$ cat src/rtl/alu_pkg.sv
// Shared definitions for the nibble-serial 16-bit ALU.
//   - FSM state encoding (IDLE / RUN / DONE)
//   - operation-select constants for s and mode constants for m
//   - nibble width and nibble count
//   - modify_b(): operand-B modifier used by the arithmetic path and by the
//     overflow flag (so both agree on what "effective B" means)
package alu_pkg;

  localparam int NIB_W = 4;
  localparam int NIB_N = 4;

  typedef enum logic [1:0] {
    ST_IDLE = 2'b00,
    ST_RUN  = 2'b01,
    ST_DONE = 2'b10
  } state_t;

  // Mode select
  localparam logic M_ARITH = 1'b0;
  localparam logic M_LOGIC = 1'b1;

  // Arithmetic ops (m = 0)
  localparam logic [1:0] S_ADD   = 2'b00;  // A + B + ci
  localparam logic [1:0] S_INC   = 2'b01;  // A + ci
  localparam logic [1:0] S_SUB   = 2'b10;  // A + ~B + ci
  localparam logic [1:0] S_DEC   = 2'b11;  // A + 0xFFFF + ci

  // Logic ops (m = 1)
  localparam logic [1:0] S_AND   = 2'b00;
  localparam logic [1:0] S_OR    = 2'b01;
  localparam logic [1:0] S_XOR   = 2'b10;
  localparam logic [1:0] S_NOTA  = 2'b11;

  // Effective B nibble seen by the adder for a given arithmetic op.
  function automatic logic [NIB_W-1:0] modify_b(input logic [NIB_W-1:0] b4,
                                                 input logic [1:0]       s);
    logic [NIB_W-1:0] r;
    case (s)
      S_ADD:   r = b4;
      S_INC:   r = '0;
      S_SUB:   r = ~b4;
      default: r = '1;
    endcase
    return r;
  endfunction

endpackage

$ cat src/rtl/alu_nibble_slice.sv
// Combinational 4-bit ALU slice: operand modify, add, and logic ops.
// Ports:
//   a4, b4 : in  4  operand nibbles
//   s      : in  2  operation select
//   m      : in  1  mode (0 arithmetic, 1 logic)
//   cin    : in  1  carry in (arithmetic only)
//   f4     : out 4  result nibble
//   cout   : out 1  carry out (0 in logic mode)
module alu_nibble_slice
  import alu_pkg::*;
(
  input  logic [NIB_W-1:0] a4,
  input  logic [NIB_W-1:0] b4,
  input  logic [1:0]       s,
  input  logic             m,
  input  logic             cin,
  output logic [NIB_W-1:0] f4,
  output logic             cout
);

  logic [NIB_W:0] sum;

  always_comb begin
    sum  = {1'b0, a4} + {1'b0, modify_b(b4, s)} + {{NIB_W{1'b0}}, cin};
    f4   = '0;
    cout = 1'b0;
    if (m == M_ARITH) begin
      f4   = sum[NIB_W-1:0];
      cout = sum[NIB_W];
    end else begin
      case (s)
        S_AND:   f4 = a4 & b4;
        S_OR:    f4 = a4 | b4;
        S_XOR:   f4 = a4 ^ b4;
        default: f4 = ~a4;
      endcase
    end
  end

endmodule

$ cat src/rtl/nibble_serial_alu16.sv
// 16-bit ALU that processes one nibble per clock, LSB nibble first, with the
// carry chained between nibbles through a single flop.
// Ports:
//   clk   : in  1   rising-edge clock
//   rst   : in  1   synchronous active-high reset (aborts any operation)
//   start : in  1   request, sampled only in IDLE
//   a, b  : in  16  operands, captured on accepted start
//   s     : in  2   operation select
//   m     : in  1   mode, 0 arithmetic / 1 logic
//   ci    : in  1   carry in
//   busy  : out 1   high while in RUN
//   done  : out 1   one-cycle completion pulse (DONE state)
//   f     : out 16  result
//   co    : out 1   carry out of nibble 3 (arithmetic only)
//   zero  : out 1   f == 0
//   ovf   : out 1   signed overflow (arithmetic only)
module nibble_serial_alu16
  import alu_pkg::*;
(
  input  logic        clk,
  input  logic        rst,
  input  logic        start,
  input  logic [15:0] a,
  input  logic [15:0] b,
  input  logic [1:0]  s,
  input  logic        m,
  input  logic        ci,
  output logic        busy,
  output logic        done,
  output logic [15:0] f,
  output logic        co,
  output logic        zero,
  output logic        ovf
);

  state_t      state_q, state_d;
  logic [1:0]  idx_q, idx_d;
  logic        carry_q, carry_d;
  logic [15:0] a_q, a_d;
  logic [15:0] b_q, b_d;
  logic [1:0]  s_q, s_d;
  logic        m_q, m_d;
  logic [15:0] f_q, f_d;
  logic        co_q, co_d;
  logic        zero_q, zero_d;
  logic        ovf_q, ovf_d;

  // Captured operands split into nibbles so the slice can be fed by index.
  logic [NIB_W-1:0] a_nib [NIB_N];
  logic [NIB_W-1:0] b_nib [NIB_N];

  genvar gi;
  generate
    for (gi = 0; gi < NIB_N; gi++) begin : g_nib
      assign a_nib[gi] = a_q[gi*NIB_W +: NIB_W];
      assign b_nib[gi] = b_q[gi*NIB_W +: NIB_W];
    end
  endgenerate

  logic [NIB_W-1:0] slice_f;
  logic             slice_co;

  alu_nibble_slice u_slice (
    .a4   (a_nib[idx_q]),
    .b4   (b_nib[idx_q]),
    .s    (s_q),
    .m    (m_q),
    .cin  (carry_q),
    .f4   (slice_f),
    .cout (slice_co)
  );

  // Top-nibble effective B, needed for the signed-overflow rule.
  logic [NIB_W-1:0] b_top_eff;
  logic [15:0]      f_full;

  always_comb begin
    state_d   = state_q;
    idx_d     = idx_q;
    carry_d   = carry_q;
    a_d       = a_q;
    b_d       = b_q;
    s_d       = s_q;
    m_d       = m_q;
    f_d       = f_q;
    co_d      = co_q;
    zero_d    = zero_q;
    ovf_d     = ovf_q;
    b_top_eff = modify_b(b_q[15:12], s_q);
    f_full    = {slice_f, f_q[11:0]};

    case (state_q)
      ST_IDLE: begin
        if (start) begin
          a_d     = a;
          b_d     = b;
          s_d     = s;
          m_d     = m;
          idx_d   = 2'd0;
          // Logic mode never propagates carry, so the chain starts at 0.
          carry_d = (m == M_ARITH) ? ci : 1'b0;
          state_d = ST_RUN;
        end
      end

      ST_RUN: begin
        f_d[{idx_q, 2'b00} +: NIB_W] = slice_f;
        carry_d = slice_co;
        idx_d   = idx_q + 2'd1;
        if (idx_q == 2'd3) begin
          // Flags are settled on the same edge the last nibble lands.
          state_d = ST_DONE;
          zero_d  = (f_full == 16'h0000);
          co_d    = (m_q == M_ARITH) ? slice_co : 1'b0;
          ovf_d   = (m_q == M_ARITH) && (b_top_eff[3] == a_q[15]) &&
                    (slice_f[3] != a_q[15]);
        end
      end

      ST_DONE: state_d = ST_IDLE;

      default: state_d = ST_IDLE;
    endcase
  end

  always_ff @(posedge clk) begin
    if (rst) begin
      state_q <= ST_IDLE;
      idx_q   <= 2'd0;
      carry_q <= 1'b0;
      a_q     <= '0;
      b_q     <= '0;
      s_q     <= '0;
      m_q     <= 1'b0;
      f_q     <= '0;
      co_q    <= 1'b0;
      zero_q  <= 1'b1;
      ovf_q   <= 1'b0;
    end else begin
      state_q <= state_d;
      idx_q   <= idx_d;
      carry_q <= carry_d;
      a_q     <= a_d;
      b_q     <= b_d;
      s_q     <= s_d;
      m_q     <= m_d;
      f_q     <= f_d;
      co_q    <= co_d;
      zero_q  <= zero_d;
      ovf_q   <= ovf_d;
    end
  end

  assign busy = (state_q == ST_RUN);
  assign done = (state_q == ST_DONE);
  assign f    = f_q;
  assign co   = co_q;
  assign zero = zero_q;
  assign ovf  = ovf_q;

endmodule

$ cat config.mk
export PLATFORM = asap7
export DESIGN_NAME = nibble_serial_alu16
export DESIGN_NICKNAME = d
export VERILOG_FILES = /design/src/rtl/alu_pkg.sv /design/src/rtl/alu_nibble_slice.sv /design/src/rtl/nibble_serial_alu16.sv
export SDC_FILE = /design/constraint.sdc
export NUM_CORES = 1
export LEC_CHECK = 0
export BUFFER_PORTS_ARGS = -buffer_cell BUFx4_ASAP7_75t_R
export CORE_MARGIN = 1.2
export CORE_UTILIZATION = 45
export CORNER = BC
export CTS_CLUSTER_DIAMETER = 5
export DETAILED_ROUTE_END_ITERATION = 16
export PLACE_DENSITY = 0.67
export SLEW_MARGIN = 20
export SYNTH_ARGS = -nofsm -noshare
export SYNTH_HDL_FRONTEND = slang
export SYNTH_HIERARCHICAL = 1
export SYNTH_MINIMUM_KEEP_SIZE = 0
export SYNTH_SLANG_ARGS = --single-unit
$ cat constraint.sdc
# times in ps, capacitances in fF
create_clock -name clk -period 730 [get_ports clk]
set_input_delay 146 -clock clk [delete_from_list [all_inputs] [get_ports clk]]
set_output_delay 146 -clock clk [all_outputs]
set_load 0.5 [all_outputs]
### Word level (Yosys, flattened, before mapping)

Index checks and enable logic that the tools add are counted.

* flip-flop bits (word level): 59
* bits of input ports: 39
* output and inout port bits: 21
* word-level logic and storage cells: 66

* add/subtract/negate cells: 4
* order comparisons: 1
* eq/ne operators: 9
* shift operators: 2
* muxes and demuxes: 21
* bitwise operators: 8
* reductions and logical operators: 10

Operators with widths (count)
* one-hot mux 4 bit (3 select lines): 3
* 2-to-1 mux 4 bit: 5
* binary-select mux 4 bit (select 2 bit): 2
* bitwise mux 16 bit: 1
* logical NOT 16 bit: 1
* variable shift 4 x 6 -> 16 bit, first input constant: 1
* variable part select 4 x 6 -> 16 bit: 1
* inverter 4 bit: 3
* one-hot mux 2 bit (2 select lines): 2
* AND reduction 2 bit: 4
* equality test 2 bit, second input constant: 3
* 2-to-1 mux 2 bit: 3
* negator 4 -> 6 bit: 1
* adder 4 x 4 -> 5 bit: 1
* adder 5 x 1 -> 5 bit: 1
* bitwise AND 4 bit: 1
* equality test 2 x 1 -> 1 bit, second input constant: 2
* logical NOT 2 bit: 2
* 2-to-1 mux 1 bit: 4
* OR 4 bit: 1
* bitwise XOR 4 bit: 1
* >= comparator 3 bit, second input constant: 1
* inverter 2 -> 3 bit: 1
* adder 2 x 1 -> 2 bit, second input constant: 1
* 8 further kinds: 9

### Longest topological paths before layout

Gate-level depths: netlist of run 1.

* depth after elaboration: 11
* mapped depth: 20

### Cells and area by module

The synthesis of run 1 kept the hierarchy.

By module, submodules not included
* nibble_serial_alu16: times used 1, cells an instance 306, area an instance 40.518 sq um, seq. area each 17.204 sq um
* alu_nibble_slice: times used 1, cells an instance 81, area an instance 8.063 sq um, seq. area each 0.000 sq um

### Worst setup path after synthesis of run 1

Ideal clock, no wire load.

* path kind: reg2reg
* from: reg idx_q[0]
* to: reg zero_q, in the netlist zero
* setup time: 15.2 ps
* data arrival time: 438.6 ps
* data required time: 714.8 ps
* setup slack: 276.2 ps
* stages on the path, launching flop included: 21
* path buffers: 2
* clock period less this slack: 453.8 ps
* cell sequence: DFFHQNx1 BUFx3 BUFx2 NAND2x1 OA211x2 AO21x1 AND2x2 XNOR2x2 FAx1 INVx1 FAx1 INVx1 OR3x1 AO21x1 AO21x1 OA211x2 OA211x2 OR4x1 INVx1 AND3x1 AO21x1

* cells in the longest elaborated chain, start to end: 10
* elaborated cells between the ends (all ways): 20
* those cells by class: add/sub (2); eq/ne (1); mux (9); bitwise (6); reduce/logical (2)

RTL lines
* from (decl): RTL line nibble_serial_alu16.sv:37 `logic [1:0] idx_q, idx_d;`
* from (signal assigned): RTL line nibble_serial_alu16.sv:141 `idx_q <= idx_d;`
* inverter 2 -> 3 bit (not written as such) *: RTL line nibble_serial_alu16.sv:64, nibble_serial_alu16.sv:65
* binary-select mux 4 bit (select 2 bit): RTL line nibble_serial_alu16.sv:65 `.b4 (b_nib[idx_q]),`
* 2-to-1 mux 4 bit (not written as such) (2 in a row): RTL line nibble_serial_alu16.sv:65
* inverter 4 bit: RTL line alu_pkg.sv:41 `S_SUB: r = ~b4;`
* one-hot mux 4 bit (3 select lines): RTL line alu_pkg.sv:38 `case (s)`
* adder 4 x 4 -> 5 bit: RTL line alu_nibble_slice.sv:24 `sum = {1'b0, a4} + {1'b0, modify_b(b4, s)} + {{NIB_W{1'b0}}, cin};`
* adder 5 x 1 -> 5 bit: RTL line alu_nibble_slice.sv:24
* 2-to-1 mux 4 bit *: RTL line alu_nibble_slice.sv:27 `if (m == M_ARITH) begin`
* via slice_f[2]: RTL line nibble_serial_alu16.sv:60 `logic [NIB_W-1:0] slice_f;`
* logical NOT 16 bit *: RTL line nibble_serial_alu16.sv:113 `zero_d = (f_full == 16'h0000);`
* to (signal assigned): RTL line nibble_serial_alu16.sv:149 `zero_q <= zero_d;`
* to (decl): RTL line nibble_serial_alu16.sv:45 `logic zero_q, zero_d;`

Mark *: on every way through the listed nets, which the timed path passes. The rest lies on a longest branch. The select of a mux whose other input is x is not followed.
A chain may end at the register's enable or synchronous reset.

### Worst setup path after layout of run 1

* from: reg idx_q[1]
* to: reg zero_q, in the netlist zero

The elaborated chain is that of the path after synthesis.

==> metrics.txt, run 1 <==
Max-Cap Viols 0; IO buf count just under 60; WHS Endpoint ovf; layout cell share with drive strength beyond 1 0.431; final clock skew 4.05 ps; I/O pin total 60; vias per cell slightly below 7; crit path capture type flop; Worst slew margin 0.188; top cell type's share of synthesized area 0.354; mean post-synth cell area between 0.1 and 0.15 um^2; drt drc 0; CTS Buf Count 9; worst hold path class flop to flop; Placement Setup Slack 242 ps; Final WS setup ~240 ps; post-CTS sizing 0; Worst R2R Start idx_q[1]; Final Cell Area approximately 56 um^2; sequential element share of the synthesized area 0.354; Die ar. between 150 and 200 um^2; Pwr Density between 6000 and 7000 nW/um^2; Startpoint Class flop; critical path type flop to flop; diode count 0; CTS tree built; syn_nets between 400 and 500; drt first pass iters 4; setup_tns 0 ps; count leader, synth OA211x2; Placed Area 53.6 um^2; Slew Viols, Final 0; final wirelength around 900 um; Final ANT Viol Nets 0; hold path start ovf; count of final setup violators 0; Syn. warnings 33; total number of vias 3,448; CTS Hold Buffers Added 0; R2R Path End zero; remaining global-route overflow 0; Layout Cells excl Fill between 500 and 600; FF+latch count, synth 59; Cell Area, Synth slightly below 50 um^2; commonest cells in the netlist OA211x2, NAND2x1, DFFHQNx1; routed len/inst about 1.8 um; Yosys top cell by area DFFHQNx1; Top FF cell, synth DFFHQNx1; Worst Max-Slew Pin Slew ~260 ps; Lkg Pwr approximately 0.037 uW; DP Cell Count between 400 and 500; ranking of synthesized cells by area DFFHQNx1, OA211x2, NAND2x1, INVx1, AO21x1; status finished, final reports clean; CTS sink count 59; hold depth 2; Clock Pin Slew Worst Setup and Hold Paths ~24 ps; worst reg-to-reg setup slack 240 ps; dpl hpwl around 660 um; Root Buffer BUFx2; post-synth cell types 37; data arrival time at the worst-slack endpoint about 530 ps; Die W 12.8 um; chip height roughly 13 um; core area 103 um^2; Final nets 470; total setup buffers inserted after CTS 0; vias in the first global route 3,249; first-pass GRT wire length approximately 1.5 mm; largest net degree at the start of global routing between 70 and 80; Min Clock Period, post-route around 500 ps; Critical Path RT between 700 and 800 ps; RSZ-0062 raised after global routing false; CTS H-tree depth 3; Post-Syn Instances around 390; GP Congestion about 0.57; R2R cell count 18; Initial Utilization 0.471; Area Overhead vs Synth 15.1%; Peak Freq between 2000 and 2500 MHz; Fin. Hold Viols 0; Detailed Route Iter0 Violations 90; GRT Util Overall 0.0701; clock buffer depth 2; Row Count 37; VDD IR max ~0.0022 V; Max FO, Critical Path 14; worst skew pair latency ~46 ps; Tcrit/Tclk final 0.672; ys async rst share 0
-- report_power, final --
part	leakage, uW	switching (uW)	internal [uW]
Sequential	0.00952	7.80	132
Combinational	0.0259	43.0	49.5
Clock	0.00208	47.5	83.5
Total	0.0375	98.3	265
-- metrics by stage --
step | hold WS [ps] | utilization | total power [uW]
2_1_floorplan | 45.1 | - | 223
3_3_place_gp | 46.2 | 0.520 | 236
3_5_place_dp | 46.5 | 0.520 | 236
4_1_cts | 46.8 | 0.543 | 363
5_1_grt | 48.4 | 0.543 | 373
6_report | 46.9 | 0.543 | 363
-- critical path, cell delays in order (launching register included) --
cell	delay (ps)
DFFHQNx1	72
INVx1	37
OA211x2	40
AO21x1	23
AND2x2	18
XNOR2x2	19
FAx1	15
INVx1	18
FAx1	43
INVx1	22
OR3x1	25
AO21x1	15
AO21x1	15
OA211x2	26
OA211x2	27
OR4x1	27
INVx1	7
AND3x1	17
AO21x1	13
-- layout by cell type (no fill, tap or decap), types with 2 or more instances in the layout --
master,instances
OR2x2,12
OR3x1,12
AND2x2,7
OA211x2,68
XNOR2x2,4
AND3x1,4
NAND3x1,3
BUFx12,3
INVx2,3
NOR2x1,5
FAx1,2
MAJx2,3
DFFHQNx1,59
NAND2x1,64
AO21x1,20
AND4x1,6
OA21x2,5
OR3x2,2
AOI21x1,6
BUFx24,2
BUFx2,11
OR4x1,4
INVx1,47
BUFx4,59
OAI21x1,11
-- cell families after synthesis --
group                    share of synthesized area
XOR/XNOR                                    0.0201
flip-flops                                   0.354
AND/OR/NAND/NOR                              0.227
AO/OA/AOI/OAI                                0.264
adder cells (fa/ha/maj)                     0.0165
buffers and inverters                        0.118
-- state kept, by name, indices dropped and copies added (netlist names) --
| register | count |
|---|---|
| idx_q | 2 |
| ovf | 1 |
| carry_q | 1 |
| m_q | 1 |
| b_q | 16 |
| co | 1 |
| s_q | 2 |
| f | 16 |
| a_q | 16 |
| zero | 1 |
| state_q | 2 |
-- metal layers --
metal | up-vias | routed length, um | track usage
M7 | - | 0 | 0
M6 | 0 | 0 | 0
M5 | 0 | 44 | 0.0309
M4 | 45 | 66 | 0.0259
M3 | 171 | 410 | 0.127
M2 | 1832 | 383 | 0.162
M1 | 1400 | - | -
-- how the worst max path moves through the flow --
stage	startpoint	end
floorplan	idx_q[0]	zero
global placement	idx_q[1]	zero
detailed placement	idx_q[1]	zero
CTS	idx_q[1]	zero
global route	idx_q[1]	zero
finish	idx_q[1]	zero
-- layout make-up --
type                            count  area, um^2
Tap cell                           74        2.16
Timing Repair Buffer               60        6.11
Sequential cell                    59        17.2
Clock buffer                       16        2.38
Inverter                           52        2.42
Fill cell                         565        47.1
Multi-Input combinational cell    247        25.7
(Power assumes the default switching activity.)
==> run 2, diff against run 1 <==
--- a/config.mk
+++ b/config.mk
@@ -11,7 +11,7 @@
 export CORNER = BC
 export CTS_CLUSTER_DIAMETER = 5
 export DETAILED_ROUTE_END_ITERATION = 16
-export PLACE_DENSITY = 0.67
+export PLACE_DENSITY = 0.7
 export SLEW_MARGIN = 20
 export SYNTH_ARGS = -nofsm -noshare
 export SYNTH_HDL_FRONTEND = slang
==> constraint.sdc (replaced) <==
# times in ps, capacitances in fF
create_clock -name clk -period 440 [get_ports clk]
set_input_delay 88 -clock clk [delete_from_list [all_inputs] [get_ports clk]]
set_output_delay 88 -clock clk [all_outputs]
set_load 0.5 [all_outputs]
==> run 2 against run 1 <==
  * Final area up 0.16%
  * Sequential share of layout area about the same
  * Utilization up 0.085 points
  * Highest routed layer unchanged
==> metrics.txt, run 2 (synthesis gave the netlist of run 1 again) <==
status finished, final reports clean; setup_tns 0 ps (unchanged); crit-path max cell delay 55 ps (-17 ps); DP Cell Count 499 (+1.4%); CTS Hold Buffers Added 0 (unchanged); Max FO, Critical Path 18 (+4); Area Overhead vs Synth 15.3%; Hold WS 46.9 ps (+0.0191 ps); commonest non-fill, non-tap cell in the layout OA211x2; Peak Freq 2480 MHz (+22%); critical path type flop to flop; Lkg Pwr 0.0376 uW (+0.34%); drt drc 0 (unchanged); CTS H-tree depth 3 (unchanged); final wirelength 910 um (+0.66%); switching share of total power 0.296 (+0.0248); VDD IR max 0.00300 V (+37%); Final nets 477 (+1.5%); Final ANT Viol Nets 0 (unchanged); Critical Path RT 478 ps (-289 ps); Clk pwr share 0.303 (-0.058); slowest stage cell on the critical path DFFHQNx1; crit-path leading delay family compound AO/OA/AOI/OAI gates; first-pass GRT wire length 1.46 mm (-3.6%); top layer in use M5; Buf+Inv Stages, Crit Path 4 (unchanged); GRT Util Overall 0.0683 (-0.00180); chip height 12.8 um (unchanged); RSZ-0062 raised after global routing false; sequential fraction of design power 0.420 (+0.036); vias in the first global route 3,208 (-1.3%); worst hold path class flop to flop; combinational share of power 0.278 (+0.023); post-CTS sizing 0 (unchanged); CTS sink count 59 (unchanged); count of final setup violators 0 (unchanged); layout cell share with drive strength beyond 1 0.442 (+0.0113); Initial Utilization 0.471 (unchanged); Clock Pin Slew Worst Setup and Hold Paths 23 ps (about the same); I/O pin total 60 (unchanged); DR WL M4 62 um (-6.1%); Worst slew margin 0.305 (+0.117); CTS tree built; Die W 12.8 um (unchanged); core area 103 um^2 (unchanged); total number of vias 3,482 (+0.99%); clock buffer depth 2 (unchanged); CTS Buf Count 9 (unchanged); final clock skew 3.29 ps (-0.759 ps); most frequent cells in the layout OA211x2, NAND2x1, DFFHQNx1, BUFx4, INVx1; Die ar. 164 um^2 (unchanged); largest net degree at the start of global routing 57 (-21%); Worst Max-Slew Pin Slew 222 ps (-37.6 ps); Layout Cells excl Fill 515 (+1.4%); M2 Routed Length 376 um (-1.8%); Fin. Hold Viols 0 (unchanged); Pwr Density 9830 nW/um^2 (+51%); crit path cell chain BUFx3, NAND2x1, OA211x2, AO21x1, FAx1, INVx1, FAx1, INVx1, OR3x1, AO21x1, AO21x1, OA211x2, OA211x2, OR4x1, INVx1, AND3x1, AO21x1; area occupied by registers 17.2 um^2 (unchanged); M3 WL post-DR 426 um (+3.9%); routed len/inst 1.77 um (-0.70%); area of the multi-input gates 25.7 um^2 (about the same); diode count 0 (unchanged); Startpoint Class flop; Detailed Route Iter0 Violations 123 (+37%); worst skew pair latency 46 ps (about the same); crit path capture type flop; Min Clock Period, post-route 402 ps (-87.9 ps); Slew Viols, Final 0 (unchanged); remaining global-route overflow 0 (unchanged); internal power 388 uW (+47%); Max-Cap Viols 0 (unchanged); Row Count 37 (unchanged); fill cell count 585 (+3.5%); GP Congestion 0.565 (-1.6%); Tcrit/Tclk final 0.915 (+0.243); IO buf count 59 (unchanged); total setup buffers inserted after CTS 0 (unchanged); drt first pass iters 3 (-1); data arrival time at the worst-slack endpoint 441 ps (-87 ps); vias per cell 6.76 (-0.39%); Root Buffer BUFx2; dpl hpwl 665 um (+0.93%); NetSw 163 uW (+66%); crit-path most repeated cell AO21x1
run 2: cell types whose count changed in the layout (fill, tap and decap cells not counted), moves of 2 or more:
cell	delta
BUFx12	-2
INVx3	+2
BUFx4f	+2
BUFx3	+6
run 2: worst reg2reg max path, stage by stage, from the launching register on:
cell,delay (ps)
DFFHQNx1,55
BUFx3,32
NAND2x1,8
OA211x2,26
AO21x1,26
FAx1,20
INVx1,19
FAx1,24
INVx1,17
OR3x1,23
AO21x1,15
AO21x1,14
OA211x2,26
OA211x2,27
OR4x1,25
INVx1,6
AND3x1,18
AO21x1,14
run 2: through the flow:
stage / setup slack [ps] / utilization / power, uW / instance area, um^2
3_5_place_dp: 35.8 / 0.526 / 392 / 54.2
5_1_grt: 24.7 / 0.544 / 567 / 56.0
3_3_place_gp: 43.1 / 0.526 / 390 / 54.2
6_report: 37.6 / 0.544 / 550 / 56.0
4_1_cts: 37.9 / 0.544 / 552 / 56.0
2_1_floorplan: 0.445 / - / 371 / 48.7
run 2: layout make-up:
cell class	count	share of cell area
Clock inverter	2	0.00260
Multi-Input combinational cell	247	0.458
Clock buffer	14	0.0292
Sequential cell	59	0.307
Timing Repair Buffer	67	0.121
Tap cell	74	0.0385
Inverter	52	0.0432
run 2: worst paths after layout:
path / to / slack (ps) / startpoint / cells past startpoint
max reg2reg: zero / 38 / idx_q[0] / 17
min reg2reg: ovf / 47 / ovf / 2
max: zero / 38 / idx_q[0] / 17
min: ovf / 47 / ovf / 2
run 2: power groups by stage:
stage	clock [uW]	sequential, uW	combinational, uW
after CTS	168	231	153
final	167	231	153
after floorplan	0	236	134
after global routing	175	232	159
after detailed placement	0	239	153
after global placement	0	239	151
run 2: layer usage:
metal / GRT usage / up-vias
M1: - / 1413
M2: 0.155 / 1855
M3: 0.125 / 166
M4: 0.0264 / 48
M5: 0.0304 / 0
M6: 0 / 0
M7: 0 / -
